**config.mk**
```make
export PLATFORM = ihp-sg13g2
export DESIGN_NAME = io_switch_pcfg
export DESIGN_NICKNAME = d
export VERILOG_FILES = /design/src/rtl/iosw_pkg.sv /design/src/rtl/iosw_chan.sv /design/src/rtl/io_switch_pcfg.sv
export SDC_FILE = /design/constraint.sdc
export NUM_CORES = 1
export LEC_CHECK = 0
export ABC_AREA = 1
export BUFFER_PORTS_ARGS = -buffer_cell sg13g2_buf_2
export CAP_MARGIN = 10
export CORE_MARGIN = 20
export CORE_UTILIZATION = 58
export DETAILED_ROUTE_END_ITERATION = 6
export PLACE_DENSITY = 0.87
export SLEW_MARGIN = 30
export SYNTH_ARGS = -nofsm -noshare
export SYNTH_HDL_FRONTEND = slang
export SYNTH_SLANG_ARGS = --single-unit
```
**constraint.sdc**
```tcl
create_clock -name prog_clk -period 1.73 [get_ports prog_clk]
set_input_delay 0.173 -clock prog_clk [delete_from_list [all_inputs] [get_ports prog_clk]]
set_output_delay 0.173 -clock prog_clk [all_outputs]
set_load 0.03 [all_outputs]
```
**src/rtl/iosw_pkg.sv**
```systemverilog
// Shared types and helpers for the parametrised I/O switch.
// Default field layout is {oe, inv, sel}, MSB first.
package iosw_pkg;

  localparam int unsigned DEF_NUM_PADS = 8;
  localparam int unsigned DEF_TAPS     = 4;
  localparam int unsigned DEF_SEL_W    = $clog2(DEF_TAPS);
  localparam int unsigned OE_BIT       = DEF_SEL_W + 1;
  localparam int unsigned INV_BIT      = DEF_SEL_W;

  typedef struct packed {
    logic                 oe;
    logic                 inv;
    logic [DEF_SEL_W-1:0] sel;
  } iosw_fld_t;

  localparam iosw_fld_t FLD_RST = '0;

  function automatic int unsigned cfg_len(input int unsigned num_pads,
                                          input int unsigned taps);
    return num_pads * ($clog2(taps) + 2);
  endfunction

endpackage

```
**src/rtl/iosw_chan.sv**
```systemverilog
// One pad channel: tap select, optional inversion, OE gating and the
// replicated pad input returned to the core while the pad is an input.
module iosw_chan
  import iosw_pkg::*;
#(
  parameter  int unsigned TAPS  = DEF_TAPS,
  localparam int unsigned SEL_W = $clog2(TAPS),
  localparam int unsigned FLD_W = SEL_W + 2
) (
  input  logic [FLD_W-1:0] fld,
  input  logic [TAPS-1:0]  taps,
  input  logic             pad_in,
  output logic             pad_out,
  output logic             pad_oe,
  output logic [TAPS-1:0]  core_in
);

  logic             oe;
  logic             inv;
  logic [SEL_W-1:0] sel;
  logic             tap;

  assign oe  = fld[SEL_W+1];
  assign inv = fld[SEL_W];
  assign sel = fld[SEL_W-1:0];

  // Selects with no matching tap fall through to tap 0.
  always_comb begin
    tap = taps[0];
    for (int unsigned i = 0; i < TAPS; i++) begin
      if (sel == SEL_W'(i)) tap = taps[i];
    end
  end

  always_comb begin
    pad_oe  = oe;
    pad_out = oe & (tap ^ inv);
    core_in = oe ? '0 : {TAPS{pad_in}};
  end

endmodule

```
**src/rtl/io_switch_pcfg.sv**
```systemverilog
// Double-buffered fabric I/O switch with a serial shadow config chain.
// Optional macro IOSW_OUT_REG_EN registers pad_out, pad_oe and core_in.
module io_switch_pcfg
  import iosw_pkg::*;
#(
  parameter  int unsigned NUM_PADS = DEF_NUM_PADS,
  parameter  int unsigned TAPS     = DEF_TAPS,
  localparam int unsigned SEL_W    = $clog2(TAPS),
  localparam int unsigned FLD_W    = SEL_W + 2,
  localparam int unsigned CFG_LEN  = cfg_len(NUM_PADS, TAPS),
  localparam int unsigned CORE_W   = NUM_PADS * TAPS
) (
  input  logic                prog_clk,
  input  logic                prog_rst_n,
  input  logic                prog_en,
  input  logic                prog_in,
  output logic                prog_out,
  output logic                cfg_valid,
  output logic                cfg_err,
  input  logic [CORE_W-1:0]   core_out,
  output logic [CORE_W-1:0]   core_in,
  input  logic [NUM_PADS-1:0] pad_in,
  output logic [NUM_PADS-1:0] pad_out,
  output logic [NUM_PADS-1:0] pad_oe
);

  localparam int unsigned CNT_W = $clog2(CFG_LEN + 2);
  localparam logic [CNT_W-1:0] CNT_LEN = CNT_W'(CFG_LEN);
  localparam logic [CNT_W-1:0] CNT_SAT = CNT_W'(CFG_LEN + 1);

  logic [CFG_LEN-1:0] shadow;
  logic [CFG_LEN-1:0] active;
  logic [CNT_W-1:0]   bcnt;
  logic               prog_en_q;

  assign prog_out = shadow[0];

  // A session ends on the first idle edge after shifting; only an exact
  // CFG_LEN-bit session is committed.
  always_ff @(posedge prog_clk or negedge prog_rst_n) begin
    if (!prog_rst_n) begin
      shadow    <= '0;
      active    <= '0;
      bcnt      <= '0;
      prog_en_q <= 1'b0;
      cfg_valid <= 1'b0;
      cfg_err   <= 1'b0;
    end else begin
      prog_en_q <= prog_en;
      if (prog_en) begin
        shadow <= {prog_in, shadow[CFG_LEN-1:1]};
        if (bcnt != CNT_SAT) bcnt <= bcnt + 1'b1;
      end else if (prog_en_q) begin
        bcnt <= '0;
        if (bcnt == CNT_LEN) begin
          active    <= shadow;
          cfg_valid <= 1'b1;
          cfg_err   <= 1'b0;
        end else begin
          cfg_err   <= 1'b1;
        end
      end
    end
  end

  logic [NUM_PADS-1:0] pad_out_c;
  logic [NUM_PADS-1:0] pad_oe_c;
  logic [CORE_W-1:0]   core_in_c;

  for (genvar p = 0; p < NUM_PADS; p++) begin : g_chan
    iosw_chan #(
      .TAPS (TAPS)
    ) u_chan (
      .fld     (active[CFG_LEN-1-p*FLD_W -: FLD_W]),
      .taps    (core_out[p*TAPS +: TAPS]),
      .pad_in  (pad_in[p]),
      .pad_out (pad_out_c[p]),
      .pad_oe  (pad_oe_c[p]),
      .core_in (core_in_c[p*TAPS +: TAPS])
    );
  end

`ifdef IOSW_OUT_REG_EN
  always_ff @(posedge prog_clk or negedge prog_rst_n) begin
    if (!prog_rst_n) begin
      pad_out <= '0;
      pad_oe  <= '0;
      core_in <= '0;
    end else begin
      pad_out <= pad_out_c;
      pad_oe  <= pad_oe_c;
      core_in <= core_in_c;
    end
  end
`else
  always_comb begin
    pad_out = pad_out_c;
    pad_oe  = pad_oe_c;
    core_in = core_in_c;
  end
`endif

endmodule
```
**ihp-sg13g2_excerpts/config.mk**
```make
# Excerpt of ihp-sg13g2/config.mk
# The design's config.mk overrides what is set with ?=.
export DONT_USE_CELLS += \
sg13g2_lgcp_1 \
sg13g2_sighold \
sg13g2_slgcp_1 \
sg13g2_dfrbp_2
export CORE_MARGIN ?= 17.5
export PLACE_DENSITY ?= 0.65
export MIN_ROUTING_LAYER    ?= Metal2
export MAX_ROUTING_LAYER    ?= Metal5
```
**ihp-sg13g2_excerpts/tech.lef**
```lef
# Excerpt of ihp-sg13g2/lef/sg13g2_tech.lef
LAYER Metal2
  TYPE ROUTING ;
  DIRECTION VERTICAL ;
  PITCH 0.48 ;
  WIDTH 0.20 ;
END Metal2
LAYER Metal3
  TYPE ROUTING ;
  DIRECTION HORIZONTAL ;
  PITCH 0.42 ;
  WIDTH 0.20 ;
END Metal3
LAYER Metal4
  TYPE ROUTING ;
  DIRECTION VERTICAL ;
  PITCH 0.48 ;
  WIDTH 0.20 ;
END Metal4
LAYER Metal5
  TYPE ROUTING ;
  DIRECTION HORIZONTAL ;
  PITCH 0.42 ;
  WIDTH 0.20 ;
END Metal5
# Excerpt of ihp-sg13g2/lef/sg13g2_stdcell.lef
SITE CoreSite
  CLASS CORE ;
  SIZE 0.48 BY 3.78 ;
END CoreSite
```
**ihp-sg13g2_excerpts/setRC.tcl**
```tcl
# Excerpt of ihp-sg13g2/setRC.tcl
# kohm/um and pF/um, for estimates until the routed wires are extracted.
set_layer_rc -layer Metal2 -resistance 2.53519E-03 -capacitance 1.69121E-04
set_layer_rc -layer Metal3 -resistance 1.54329E-03 -capacitance 1.82832E-04
set_layer_rc -layer Metal4 -resistance 6.31424E-04 -capacitance 1.66454E-04
set_layer_rc -layer Metal5 -resistance 6.84051E-04 -capacitance 8.57431E-05
set_wire_rc -signal -resistance 2.07259E-03 -capacitance 1.73072E-04
set_wire_rc -clock -resistance 2.48603E-03 -capacitance 1.44812E-04
```
**ihp-sg13g2_excerpts/cells.lib**
```liberty
/* Excerpt of the cell library that the flow read, with its values unchanged. Cells: for some kinds
   of gate, the type with the most total area after synthesis of run 1. It also covers part of the
   worst setup path after layout of run 1. Some of that path's arcs have their delay table, with
   only the index points near the path's slews and loads. Where several tables fit an arc's edges,
   the slowest sets its delay; tables that set no delay on this path are left out. Everything else
   is left out. */
/* ihp-sg13g2/lib/sg13g2_stdcell_typ_1p20V_25C.lib */
library (sg13g2_stdcell_typ_1p20V_25C) {
  delay_model : table_lookup;
  capacitive_load_unit (1,pf);
  leakage_power_unit : "1pW";
  time_unit : "1ns";
  voltage_unit : "1V";
  input_threshold_pct_fall : 50;
  input_threshold_pct_rise : 50;
  nom_temperature : 25;
  nom_voltage : 1.2;
  output_threshold_pct_fall : 50;
  output_threshold_pct_rise : 50;
  slew_lower_threshold_pct_fall : 20;
  slew_lower_threshold_pct_rise : 20;
  slew_upper_threshold_pct_fall : 80;
  slew_upper_threshold_pct_rise : 80;
  operating_conditions (sg13g2_stdcell_typ_1p20V_25C) {
    process : 1;
    temperature : 25;
    voltage : 1.2;
  }
  lu_table_template (TIMING_DELAY_7x7ds1) {
    variable_1 : input_net_transition;
    variable_2 : total_output_net_capacitance;
  }
  cell (sg13g2_a21oi_1) {
    area : 9.072;
    cell_leakage_power : 114.477;
    pin (Y) {
      direction : "output";
      function : "!((A1*A2)+B1)";
      max_capacitance : 0.3;
    }
    pin (A1) {
      direction : "input";
      capacitance : 0.00301392;
      rise_capacitance : 0.00298592;
      fall_capacitance : 0.00304192;
    }
    pin (A2) {
      direction : "input";
      capacitance : 0.00304949;
      rise_capacitance : 0.00309582;
      fall_capacitance : 0.00300316;
    }
    pin (B1) {
      direction : "input";
      capacitance : 0.00287829;
      rise_capacitance : 0.0029488;
      fall_capacitance : 0.00280779;
    }
  }
  cell (sg13g2_buf_1) {
    area : 7.2576;
    pin (X) {
      direction : "output";
      function : "A";
      max_capacitance : 0.3;
      timing () {
        related_pin : "A";
        timing_sense : positive_unate;
        timing_type : combinational;
        cell_rise (TIMING_DELAY_7x7ds1) {
          index_1 ("0.0186, 0.0966, 0.174");
          index_2 ("0.001, 0.0234, 0.039");
          values ( \
            "0.0497009, 0.115315, 0.158891", \
            "0.0829743, 0.149228, 0.192875", \
            "0.103788, 0.170779, 0.214343" \
          );
        }
      }
    }
    pin (A) {
      direction : "input";
      capacitance : 0.00226339;
      rise_capacitance : 0.00229273;
      fall_capacitance : 0.00223405;
    }
  }
  cell (sg13g2_buf_2) {
    area : 9.072;
    pin (X) {
      direction : "output";
      function : "A";
      max_capacitance : 0.6;
      timing () {
        related_pin : "A";
        timing_sense : positive_unate;
        timing_type : combinational;
        cell_rise (TIMING_DELAY_7x7ds1) {
          index_1 ("0.0186, 0.0966, 0.174");
          index_2 ("0.001, 0.0468");
          values ( \
            "0.0560683, 0.126202", \
            "0.0935084, 0.164723", \
            "0.117733, 0.190429" \
          );
        }
      }
    }
    pin (A) {
      direction : "input";
      capacitance : 0.00261926;
      rise_capacitance : 0.002663;
      fall_capacitance : 0.00257552;
    }
  }
  cell (sg13g2_dfrbpq_1) {
    area : 48.9888;
    cell_leakage_power : 510.516;
    pin (Q) {
      direction : "output";
      function : "IQ";
      max_capacitance : 0.3;
    }
    pin (CLK) {
      direction : "input";
      capacitance : 0.00276968;
      rise_capacitance : 0.00296935;
      fall_capacitance : 0.00253673;
    }
    pin (D) {
      direction : "input";
      capacitance : 0.00141962;
      rise_capacitance : 0.00140953;
      fall_capacitance : 0.00142972;
    }
    pin (RESET_B) {
      direction : "input";
      capacitance : 0.00508666;
      rise_capacitance : 0.00509659;
      fall_capacitance : 0.00507838;
    }
    ff (IQ,IQN) {
      clear : "RESET_B'";
      clocked_on : "CLK";
      next_state : "D";
    }
  }
  cell (sg13g2_dlygate4sd3_1) {
    area : 16.3296;
    pin (X) {
      direction : "output";
      function : "A";
      max_capacitance : 0.3;
      timing () {
        related_pin : "A";
        timing_sense : positive_unate;
        timing_type : combinational;
        cell_rise (TIMING_DELAY_7x7ds1) {
          index_1 ("0.0186, 0.0966, 0.174");
          index_2 ("0.001, 0.0234, 0.039");
          values ( \
            "0.345051, 0.422955, 0.467798", \
            "0.385669, 0.463611, 0.508373", \
            "0.415674, 0.493533, 0.53849" \
          );
        }
      }
    }
    pin (A) {
      direction : "input";
      capacitance : 0.00150175;
      rise_capacitance : 0.00148316;
      fall_capacitance : 0.00152035;
    }
  }
  cell (sg13g2_nand2_1) {
    area : 7.2576;
    cell_leakage_power : 81.2456;
    pin (Y) {
      direction : "output";
      function : "!(A*B)";
      max_capacitance : 0.3;
      timing () {
        related_pin : "A";
        timing_sense : negative_unate;
        timing_type : combinational;
        cell_fall (TIMING_DELAY_7x7ds1) {
          index_1 ("0.0966, 0.174");
          index_2 ("0.001, 0.0234");
          values ( \
            "0.0529312, 0.165599", \
            "0.0657727, 0.201198" \
          );
        }
      }
    }
    pin (A) {
      direction : "input";
      capacitance : 0.00288593;
      rise_capacitance : 0.00292764;
      fall_capacitance : 0.00284422;
    }
    pin (B) {
      direction : "input";
      capacitance : 0.00297812;
      rise_capacitance : 0.00309603;
      fall_capacitance : 0.0028602;
    }
  }
  cell (sg13g2_nor2_1) {
    area : 7.2576;
    cell_leakage_power : 82.9235;
    pin (Y) {
      direction : "output";
      function : "!(A+B)";
      max_capacitance : 0.3;
    }
    pin (A) {
      direction : "input";
      capacitance : 0.00304068;
      rise_capacitance : 0.00301218;
      fall_capacitance : 0.00306918;
    }
    pin (B) {
      direction : "input";
      capacitance : 0.00291906;
      rise_capacitance : 0.00299277;
      fall_capacitance : 0.00284534;
    }
  }
  cell (sg13g2_o21ai_1) {
    area : 9.072;
    pin (Y) {
      direction : "output";
      function : "!((A1+A2)*B1)";
      max_capacitance : 0.3;
      timing () {
        related_pin : "B1";
        timing_sense : negative_unate;
        timing_type : combinational;
        when : "(!A1 * A2)";
        cell_rise (TIMING_DELAY_7x7ds1) {
          index_1 ("0.0186, 0.0966");
          index_2 ("0.001, 0.0234");
          values ( \
            "0.0262113, 0.103863", \
            "0.049992, 0.147256" \
          );
        }
      }
    }
    pin (A1) {
      direction : "input";
      capacitance : 0.00337155;
      rise_capacitance : 0.00346418;
      fall_capacitance : 0.00327892;
    }
    pin (A2) {
      direction : "input";
      capacitance : 0.0033406;
      rise_capacitance : 0.00352754;
      fall_capacitance : 0.00315366;
    }
    pin (B1) {
      direction : "input";
      capacitance : 0.00320963;
      rise_capacitance : 0.00329962;
      fall_capacitance : 0.00311964;
    }
  }
}
```
After elaboration in Yosys (flattened, before gate mapping)
Index checks and enable logic that the tools add are counted.

Bits in registers: 73. Output and inout bits: 51. Word-level logic and storage cells: 91.

Add/sub/neg operators: 1. Eq/ne operators: 27. Mux-type cells: 36. Bitwise gates (word level): 17. Reductions and logical operators: 4.

Operators with widths (count): == test 2 bit, second input constant (16); two-way mux 4 bit (8); two-way mux 1 bit (25); two-way mux 6 bit (3); == test 2 x 1 -> 1 bit, second input constant (8); AND 1 bit (8); XOR 1 bit (8); adder 6 x 1 -> 6 bit, second input constant (1); == test 6 bit, second input constant (1); != test 6 bit, second input constant (1); AND reduction 2 bit (2); AND reduction 3 bit (1); != test 2 x 1 -> 1 bit, second input constant (1); nonzero test 2 bit (1); NOT 1 bit (1).

Longest topological paths before layout
Gate-level depths: netlist of run 1.

Depth after elaboration: 6. Mapped depth: 9. Gate-level depth less buffers: 7.

Modules after synthesis
Synthesis of run 1 repeated with hierarchy kept, for this count alone.

Cells, all modules: 437. Area total of the unflattened synthesis: 6579.0 um^2.

By module, submodules not included: io_switch_pcfg (instances 1, cells each 293, area an instance 5359.7 um^2, sequential area each 3576.2 um^2); iosw_chan (instances 8, cells each 18, area an instance 152.4 um^2, sequential area each 0.0 um^2).

Worst setup path before layout of run 1
OpenSTA, ideal clock, no wires.

Path type: in2reg. From: input port prog_en. To: register active[29]. Library setup time: 0.126 ns. Data arrival time: 0.780 ns. Slack: 0.823 ns. Cell stages on the path: 9. Path buffers: 3. Cells stage by stage: buf_4 nor2b_2 inv_1 nor2_1 nor2b_2 buf_8 buf_8 nand2_1 o21ai_1.

Cells in the longest elaborated chain, start to end: 2.

RTL lines: start: declaration (RTL line io_switch_pcfg.sv:15) `input logic prog_en,`; NOT 1 bit (no source line); AND reduction 3 bit (no source line); end signal: assignment (RTL line io_switch_pcfg.sv:56) `active <= shadow;`; end: declaration (RTL line io_switch_pcfg.sv:32) `logic [CFG_LEN-1:0] active;`.

No other way between the ends. A chain may end at the register's enable or synchronous reset.

The excerpt's cells in the synthesized netlist of run 1
Cells by type: dfrbpq_1 (count 73, total area 3576.2 um^2); nand2_1 (count 88, total area 638.7 um^2); a21oi_1 (count 43, total area 390.1 um^2); nor2_1 (count 52, total area 377.4 um^2); buf_1 (count 47, total area 341.1 um^2); o21ai_1 (count 36, total area 326.6 um^2); buf_2 (count 2, total area 18.1 um^2); other types (10) (count 88, total area 743.9 um^2); total (count 429, total area 6412.1 um^2).

Worst setup path after layout of run 1, arc by arc
Extracted parasitics: loads include the wires, and delays are computed at the effective capacitance, not at the whole load.

Path type: in2reg. Input arrival: 0.1730 ns.

Arcs: dlygate4sd3_1 (arc A to X, transitions rise to rise, input wire delay 0.0000 ns, slew at the input 0.0000 ns, fanout 1, output load 0.0037 pF, cell delay 0.3449 ns, output arrival 0.5179 ns); buf_2 (arc A to X, transitions rise to rise, input wire delay 0.0000 ns, slew at the input 0.0371 ns, fanout 8, output load 0.0370 pF, cell delay 0.1201 ns, output arrival 0.6380 ns); buf_1 (arc A to X, transitions rise to rise, input wire delay 0.0004 ns, slew at the input 0.0843 ns, fanout 7, output load 0.0282 pF, cell delay 0.1570 ns, output arrival 0.7954 ns); buf_1 (arc A to X, transitions rise to rise, input wire delay 0.0002 ns, slew at the input 0.1209 ns, fanout 6, output load 0.0261 pF, cell delay 0.1634 ns, output arrival 0.9589 ns); buf_1 (arc A to X, transitions rise to rise, input wire delay 0.0000 ns, slew at the input 0.1126 ns, fanout 5, output load 0.0204 pF, cell delay 0.1445 ns, output arrival 1.1035 ns); buf_1 (arc A to X, transitions rise to rise, input wire delay 0.0002 ns, slew at the input 0.0911 ns, fanout 8, output load 0.0310 pF, cell delay 0.1677 ns, output arrival 1.2714 ns); buf_1 (arc A to X, transitions rise to rise, input wire delay 0.0003 ns, slew at the input 0.1321 ns, fanout 8, output load 0.0304 pF, cell delay 0.1786 ns, output arrival 1.4503 ns); nand2_1 (arc A to Y, transitions rise to fall, input wire delay 0.0002 ns, slew at the input 0.1300 ns, fanout 1, output load 0.0046 pF, cell delay 0.0779 ns, output arrival 1.5284 ns); o21ai_1 (arc B1 to Y, transitions fall to rise, input wire delay 0.0000 ns, slew at the input 0.0560 ns, fanout 1, output load 0.0027 pF, cell delay 0.0443 ns, output arrival 1.5727 ns).

Data arrival time: 1.5727 ns. Data required time: 1.9327 ns. Slack: 0.3600 ns.

==> impl_metrics.ini, run 1 <==
[cts]
cts_setup_buffers = 0
cts_buffers = 17
cts_tree = built
insertion_delay_ns = 0.33
clockRootBuffer = buf_4
cts_max_path_buffers = 2
htreeDepth = 4
clkSlewWorstSetupHoldPaths_ns = 0.03
cts.sink_count = 73

[worst_setup_path]
worst_ep_arrival_time_ns = 1.57
rr_worst_depth = 7
cp_common_cell = buf_1
worst_r2r_endpoint = active[28]
crit_required_ns = 1.93
r2r-start = bcnt[3]
path_depth = 9
crit_path_end = shadow[31]
critPathLaunchType = primary input
cp_max_fo = 8
critical_path.max_stage_delay_ns = 0.34
cp-startpoint = prog_en
cp_slowest_cell = dlygate4sd3_1
critPathKind = primary input to flip-flop
ff2ff_setup_slack_ns = 0.47
worstPathCellList = dlygate4sd3_1, buf_2, buf_1, buf_1, buf_1, buf_1, buf_1, nand2_1, o21ai_1
critPathBufInv = 7
end_kind = flip-flop
cp_top_family = buffers and inverters

[run]
drv_cap = 0

[pwr]
p_per_area_mw_per_mm2 = 538
p_leak_nw = 247
power_frac_clock_pct = 28.2
ir_drop_v = 0.00690
internal_power_mw = 3.30
p_total_mw = 4.02
seq_power_share_pct = 62.3
p_switching_mw = 0.726
p_comb_share_pct = 9.5
p_sw_share_pct = 18.1

[cells_and_area]
n_fill_cell = 506
fin_util_pct = 70.1
final_cells = 528
area_growth_pct = 16.7
drive_gt1_share_pct = 22.3
antenna_cells = 0
fin_nets = 567
final_area_mm2 = 0.00748

[die]
core-area_mm2 = 0.0107
die_h_um = 145
dieArea_mm2 = 0.0211
rows = 27
taps = 0
initial_core_util_pct = 60.0
die_w_um = 145
num_io_pins = 95

[global_routing]
grt_pass1_wl_mm = 17.4
grt_overflow_total = 0
first_global_vias = 2842
antenna_found_initial = 0
track_usage_pct = 7.25
grt_start_max_net_pins = 17

[outcome]
violations = max-fanout violations
status = complete, but fails checks

[logic_synthesis]
avgSynthCellArea_um2 = 14.9
yosys_warnings = 1
yosysSeqAreaShare_pct = 55.8
synth_top_cell_by_area = dfrbpq_1
netlist_area_mm2 = 0.00641
yosysTopAreaCellShare_pct = 55.8
ys_top_cells_by_area = dfrbpq_1 (56%), nand2_1 (10%), a21oi_1 (6.1%), nor2_1 (5.9%), buf_1 (5.3%)
synth_cell_types = 17
syn-instance-count = 429
ys_ff_latch = 73
synth_nets = 473

[worst_hold_path]
hold_class = primary input to async pin

[routing]
wl_per_cell_um = 20.3
via_per_inst = 5.38
via_count = 2841
drc_errors = 0
wl_mm = 10.7
ant_nets = 0
drtPass1Iterations = 4
drt_iter0_drc = 123

[sta]
whs_ns = 0.0352
slew_headroom_pct = 91.1
skew_ns = 0.00222
finalCritPeriodShare_pct = 79.2
timing_worst_slew_pin_value_ns = 0.224
setup_viol = 0
worst_slack_ns = 0.360
rsz0062_at_grt = false
min_period_ns = 1.37
hold_viol_final = 0
fmax_mhz = 730
slew_viol_final = 0
drv_fanout = 1
setup_tns_ns = 0

[placed_design]
port_buffers = 94
place_congestion = 0.594
placedCellCount = 502
dp_hpwl_mm = 8.69
dp_slack_ns = 0.393
place_area_mm2 = 0.00702
-- Yosys cell counts --
library cell / instances
nand2_1: 88
dfrbpq_1: 73
nor2_1: 52
buf_1: 47
a21oi_1: 43
inv_1: 42
o21ai_1: 36
nand3_1: 14
nor2b_1: 9
and2_1: 8
buf_8: 5
nand2_2: 5
buf_2: 2
nor2b_2: 2
buf_4: 1
nand2b_1: 1
or3_1: 1
-- power by group through the flow --
stage          clock network (mW)  registers, mW  logic, mW
2_1_floorplan                   0           2.51      0.249
3_3_place_gp                    0           2.52      0.366
3_5_place_dp                    0           2.53      0.381
4_1_cts                      1.16           2.51      0.385
5_1_grt                      1.23           2.52      0.425
6_report                     1.14           2.51      0.382
-- timing repair --
| item | in CTS | in global routing |
|---|---|---|
| hold buffers | 1 | 1 |
| hold endpoints to repair | 1 | 1 |
| endpoints found under the setup margin | 0 | 0 |
| resized for setup | 0 | 0 |
-- cells by family (layout without fill, tap and decap cells) --
logic type | Yosys count | count (layout) | synth area share, %
compound gates | 79 | 79 | 11.2
flops | 73 | 73 | 55.8
simple gates | 180 | 180 | 21.8
buf+inv | 97 | 196 | 11.2
-- cells in the final DEF (no fill, tap or decap), types with 2 or more instances in the layout --
cell / n
nand2_1: 88
buf_1: 34
buf_8: 16
and2_1: 8
nor2b_2: 2
inv_1: 49
nand3_1: 14
a21oi_1: 43
dfrbpq_1: 73
nand2_2: 5
nor2_1: 52
dlygate4sd3_1: 2
buf_2: 94
nor2b_1: 9
o21ai_1: 36
-- layer usage --
layer / global-route usage [%] / up-vias / routed length [µm]
Metal1: - / 1570 / -
Metal2: 19.5 / 1223 / 5890
Metal3: 10.6 / 48 / 4530
Metal4: 0 / 0 / 285
Metal5: 0 / - / 0
-- state kept, by name, summed over array words and instances (netlist names) --
name and cells:
cfg_err 1, cfg_valid 1, shadow 32, bcnt 6, active 32, prog_en_q 1
-- final cells by class --
class,count,area (µm²),area share [%]
clock buffer,17,392,5.24
clock inverter,7,38.1,0.509
inverter,42,229,3.06
multi-input combinational,259,2120,28.3
sequential,73,3580,47.8
timing repair buffer,130,1130,15.1
-- worst min-delay path by stage --
stage,start,cells past startpoint,to,slack (ns)
after floorplan,prog_en,0,prog_en_q,0.21
after global placement,shadow[15],2,shadow[14],0.27
after detailed placement,shadow[15],2,shadow[14],0.28
after CTS,prog_in,3,shadow[31],0.003
after global routing,prog_rst_n,1,bcnt[5],0.01
final,prog_rst_n,1,bcnt[5],0.04
No activity file was read; power rests on OpenSTA's default activity.
==> inputs of run 2 (changes only) <==
--- a/config.mk
+++ b/config.mk
@@ -9,9 +9,9 @@
 export BUFFER_PORTS_ARGS = -buffer_cell sg13g2_buf_2
 export CAP_MARGIN = 10
 export CORE_MARGIN = 20
-export CORE_UTILIZATION = 58
+export CORE_UTILIZATION = 49
 export DETAILED_ROUTE_END_ITERATION = 6
-export PLACE_DENSITY = 0.87
+export PLACE_DENSITY = 0.78
 export SLEW_MARGIN = 30
 export SYNTH_ARGS = -nofsm -noshare
 export SYNTH_HDL_FRONTEND = slang
==> constraint.sdc (replaced) <==
create_clock -name prog_clk -period 1.1 [get_ports prog_clk]
set_input_delay 0.11 -clock prog_clk [delete_from_list [all_inputs] [get_ports prog_clk]]
set_output_delay 0.11 -clock prog_clk [all_outputs]
set_load 0.03 [all_outputs]
==> impl_metrics.ini, run 2 (same netlist as run 1, synthesis figures left out) <==
[outcome]
status = complete, but fails checks
violations = max-fanout violations, negative setup slack

[worst_setup_path]
critical_path.max_stage_delay_ns = 0.20
worstPathCellList = nand2_1, nand3_1, and2_1, buf_1, nor2_2, nor2_1, buf_2
ff2ff_setup_slack_ns = -0.04
cp_top_family = simple AND/OR/NAND/NOR gates
end_kind = primary output
cp_max_fo = 3
worst_ep_arrival_time_ns = 1.05
crit_required_ns = 0.99
critPathBufInv = 2
cp_slowest_cell = dfrbpq_2
critPathKind = flip-flop to primary output
critPathLaunchType = flip-flop

[die]
num_io_pins = 95
core-area_mm2 = 0.0125
rows = 29
die_w_um = 154
taps = 0
dieArea_mm2 = 0.0238
die_h_um = 154
initial_core_util_pct = 51.4

[sta]
skew_ns = 0.00290
setup_tns_ns = -0.329
rsz0062_at_grt = true
min_period_ns = 1.16
fmax_mhz = 860
drv_fanout = 1
setup_viol = 9
finalCritPeriodShare_pct = 106
worst_slack_ns = -0.0633
slew_viol_final = 0
slew_headroom_pct = 92.5
whs_ns = 0.285
timing_worst_slew_pin_value_ns = 0.189
hold_viol_final = 0

[cells_and_area]
fin_nets = 596
area_growth_pct = 23.7
antenna_cells = 0
drive_gt1_share_pct = 31.4
final_cell_mix = buf_2 (102), nand2_1 (72), dfrbpq_1 (60)
multi_input_area_mm2 = 0.00219
layout_commonest_cell = buf_2
largestRegisters = active: 32 flops, shadow: 32 flops, bcnt: 6 flops
n_fill_cell = 635
regArea_mm2 = 0.00360
fin_util_pct = 63.6

[placed_design]
dp_hpwl_mm = 9.02
dp_slack_ns = 0.0564
place_congestion = 0.555
port_buffers = 94

[global_routing]
grt_overflow_total = 0
grt_pass1_wl_mm = 18.5
track_usage_pct = 6.82
grt_start_max_net_pins = 17
antenna_found_initial = 0
first_global_vias = 2913

[routing]
via_count = 2980
drtPass1Iterations = 4
ant_nets = 0
drt_iter0_drc = 152
wl_per_cell_um = 21.4
via_per_inst = 5.35
drc_errors = 0
wl_mm = 11.9

[cts]
htreeDepth = 4
cts_max_path_buffers = 2
cts.sink_count = 73
insertion_delay_ns = 0.33
cts_buffers = 17
cts_tree = built
clkSlewWorstSetupHoldPaths_ns = 0.03
clockRootBuffer = buf_4

[pwr]
p_total_mw = 6.42
p_per_area_mw_per_mm2 = 809
ir_drop_v = 0.0147
p_leak_nw = 337

[worst_hold_path]
hold_class = primary input to flip-flop

[run]
drv_cap = 0
-- run 2: cell count changes in the layout (fill, tap and decap cells not counted), moves of 4 or more --
cell / previous run / this run
nand2_1: 88 / 72
inv_4: 0 / 6
dfrbpq_2: 0 / 13
buf_2: 94 / 102
inv_1: 49 / 41
nand2_2: 5 / 21
dfrbpq_1: 73 / 60
buf_1: 34 / 47
buf_4: 1 / 5
-- run 2: repair_timing --
action,4_1_cts,5_1_grt
hold buffers,2,1
gates resized for setup,40,15
setup buffers,17,9
endpoints found under the setup margin,8,19
pin swaps,14,10
hold endpoints to repair,2,3
-- run 2: report_power, final --
part | switching (mW) | internal, mW
sequential | 0.0969 | 3.85
combinational | 0.404 | 0.254
clock | 0.699 | 1.11
total | 1.20 | 5.22
-- run 2: path summary, 6_finish.rpt --
check,cells past startpoint,to,from
max in group asynchronous,4,shadow[1],prog_rst_n
worst max register to register,13,active[24],active[24]
worst min-delay path,2,prog_en_q,prog_en
min in group asynchronous,2,shadow[19],prog_rst_n
worst min register to register,1,cfg_valid,cfg_valid
worst max-delay path,7,pad_out[6],active[4]
-- run 2: through the flow --
step	instances	cell area [µm²]
2_1_floorplan	429	6410
3_3_place_gp	505	7110
3_5_place_dp	505	7110
4_1_cts	548	7810
5_1_grt	557	7930
6_report	557	7930
-- run 2: layout make-up --
cell class	count	area share, %
Clock buffer	17	4.94
Clock inverter	7	0.480
Inverter	42	3.34
Multi-Input combinational cell	259	27.7
Sequential cell	73	45.4
Timing Repair Buffer	159	18.2
-- run 2: layer usage --
| layer | vias to the layer above | global-route usage [%] | routed length [µm] |
|---|---|---|---|
| Metal3 | 51 | 9.68 | 4580 |
| Metal2 | 1303 | 18.7 | 7160 |
| Metal1 | 1626 | - | - |
| Metal5 | - | 0 | 0 |
| Metal4 | 0 | 0 | 209 |
==> inputs of run 3 (changes only) <==
--- a/config.mk
+++ b/config.mk
@@ -12,6 +12,7 @@
 export CORE_UTILIZATION = 49
 export DETAILED_ROUTE_END_ITERATION = 6
 export PLACE_DENSITY = 0.78
+export RECOVER_POWER = 25
 export SLEW_MARGIN = 30
 export SYNTH_ARGS = -nofsm -noshare
 export SYNTH_HDL_FRONTEND = slang
==> constraint.sdc (replaced) <==
create_clock -name prog_clk -period 1.1 [get_ports prog_clk]
set_input_delay 0.22 -clock prog_clk [delete_from_list [all_inputs] [get_ports prog_clk]]
set_output_delay 0.22 -clock prog_clk [all_outputs]
set_load 0.03 [all_outputs]
==> impl_metrics.ini, run 3 (same netlist as run 1, synthesis figures left out) <==
[routing]
drtPass1Iterations = 5
ant_nets = 0
via_count = 2967
wl_per_cell_um = 21.6
dr.max_layer_used = Metal4
wl_mm = 12.1
via_per_inst = 5.30
metal4_length_um = 246
drt_iter0_drc = 107
drc_errors = 0
metal2_length_mm = 7.22
wl_metal3_mm = 4.65

[cells_and_area]
n_fill_cell = 614
final_cell_mix = buf_2 (95), nand2_1 (65), dfrbpq_1 (60)
final_area_mm2 = 0.00810
multi_input_area_mm2 = 0.00228
largestRegisters = active: 32 flops, shadow: 32 flops, bcnt: 6 flops
area_growth_pct = 26.4
layout_commonest_cell = buf_2
fin_nets = 599
regArea_mm2 = 0.00360
antenna_cells = 0
drive_gt1_share_pct = 35.2

[worst_setup_path]
worst_ep_arrival_time_ns = 1.05
worstPathCellList = inv_4, nand2_2, nand3_1, and2_1, buf_1, nor2_2, nor2_2, buf_8
cp_max_fo = 3
cp_top_family = simple AND/OR/NAND/NOR gates
critPathBufInv = 3
r2r-start = active[24]
cp_common_cell = nor2_2
crit_required_ns = 0.88
ff2ff_setup_slack_ns = -0.03
critPathKind = flip-flop to primary output
worst_r2r_endpoint = active[24]
critical_path.max_stage_delay_ns = 0.21
cp-startpoint = active[8]
cp_slowest_cell = dfrbpq_2
critPathLaunchType = flip-flop
end_kind = primary output
rr_worst_depth = 12

[cts]
insertion_delay_ns = 0.33
clockRootBuffer = buf_4
cts_buffers = 17
cts_tree = built
cts.sink_count = 73
cts_hold_buf = 0
htreeDepth = 4
clkSlewWorstSetupHoldPaths_ns = 0.03
cts_max_path_buffers = 2

[outcome]
violations = max-fanout violations, negative setup slack
status = complete, but fails checks

[worst_hold_path]
min_path_cells = 3
worstHoldEndpoint = shadow[31]
hold_class = primary input to flip-flop
min-delay-start = prog_in

[sta]
min_period_ns = 1.27
timing_worst_slew_pin_value_ns = 0.232
setup_viol = 9
slew_headroom_pct = 90.8
fmax_mhz = 787
hold_viol_final = 0
drv_fanout = 1
skew_ns = 0.00641
slew_viol_final = 0
rsz0062_at_grt = true
finalCritPeriodShare_pct = 116
setup_tns_ns = -1.17
worst_slack_ns = -0.171

[global_routing]
grt_start_max_net_pins = 17
grt_overflow_total = 0
first_global_vias = 2999
antenna_found_initial = 0
grt_pass1_wl_mm = 18.7
track_usage_pct = 6.94

[die]
die_w_um = 154
num_io_pins = 95
initial_core_util_pct = 51.4
taps = 0
rows = 29
core-area_mm2 = 0.0125
die_h_um = 154
dieArea_mm2 = 0.0238

[pwr]
p_sw_share_pct = 19.0
p_leak_nw = 332
ir_drop_v = 0.00823
p_comb_share_pct = 10.5
p_per_area_mw_per_mm2 = 797
seq_power_share_pct = 61.3
p_total_mw = 6.46
power_frac_clock_pct = 28.2
internal_power_mw = 5.23
p_switching_mw = 1.22

[placed_design]
place_congestion = 0.546
place_area_mm2 = 0.00710
port_buffers = 94
dp_hpwl_mm = 8.90

[run]
drv_cap = 0
-- run 3: layer usage --
layer,global-route usage (%),vias up
Metal4,0.193,0
Metal1,-,1632
Metal3,9.94,53
Metal2,18.7,1282
Metal5,0,-
-- run 3: what timing repair did --
item	4_1_cts	5_1_grt
setup buffers	33	7
pin swaps	16	20
hold endpoints to repair	0	0
gates resized for setup	35	60
setup endpoints to repair	8	44
-- run 3: area by class of cell --
class | count | share of cell area (%)
clock inverters | 7 | 0.470
clock buffers | 17 | 4.84
flip-flops and latches | 73 | 44.4
multi-input cells | 259 | 28.1
repair buffers | 162 | 18.8
inverters | 42 | 3.31
-- run 3: how the worst max path moves through the flow --
| stage | endpoint | slack [ns] | cells after the start |
|---|---|---|---|
| after floorplan | active[29] | 0.15 | 9 |
| after global placement | shadow[8] | 0.008 | 7 |
| after detailed placement | shadow[11] | -0.06 | 7 |
| after CTS | pad_out[1] | -0.16 | 8 |
| after global routing | pad_out[2] | -0.24 | 8 |
| final | pad_out[5] | -0.17 | 8 |
-- run 3: power by group through the flow --
stage,Combinational (mW),Clock (mW),Sequential [mW]
after CTS,0.651,1.85,3.95
final,0.680,1.82,3.96
after global routing,0.752,1.96,3.98
after detailed placement,0.611,0,3.97
after global placement,0.587,0,3.97
after floorplan,0.392,0,3.95
-- run 3: stage by stage --
stage          utilization [%]  cells  setup slack (ns)  hold WS [ns]
6_report                  65.0    560            -0.171        0.0564
5_1_grt                   65.0    560            -0.244        0.0471
4_1_cts                   63.1    562            -0.162        0.0440
3_5_place_dp              57.0    505           -0.0618         0.277
3_3_place_gp              57.0    505           0.00764         0.271
2_1_floorplan                -    429             0.146         0.252
-- run 3: worst reg2reg max path, stage by stage, from the launching register on --
cell,delay (ns)
dfrbpq_2,0.21
inv_4,0.04
buf_1,0.06
buf_1,0.07
buf_2,0.07
buf_1,0.07
buf_1,0.07
buf_1,0.06
buf_1,0.07
buf_1,0.06
buf_1,0.07
buf_1,0.08
o21ai_1,0.08
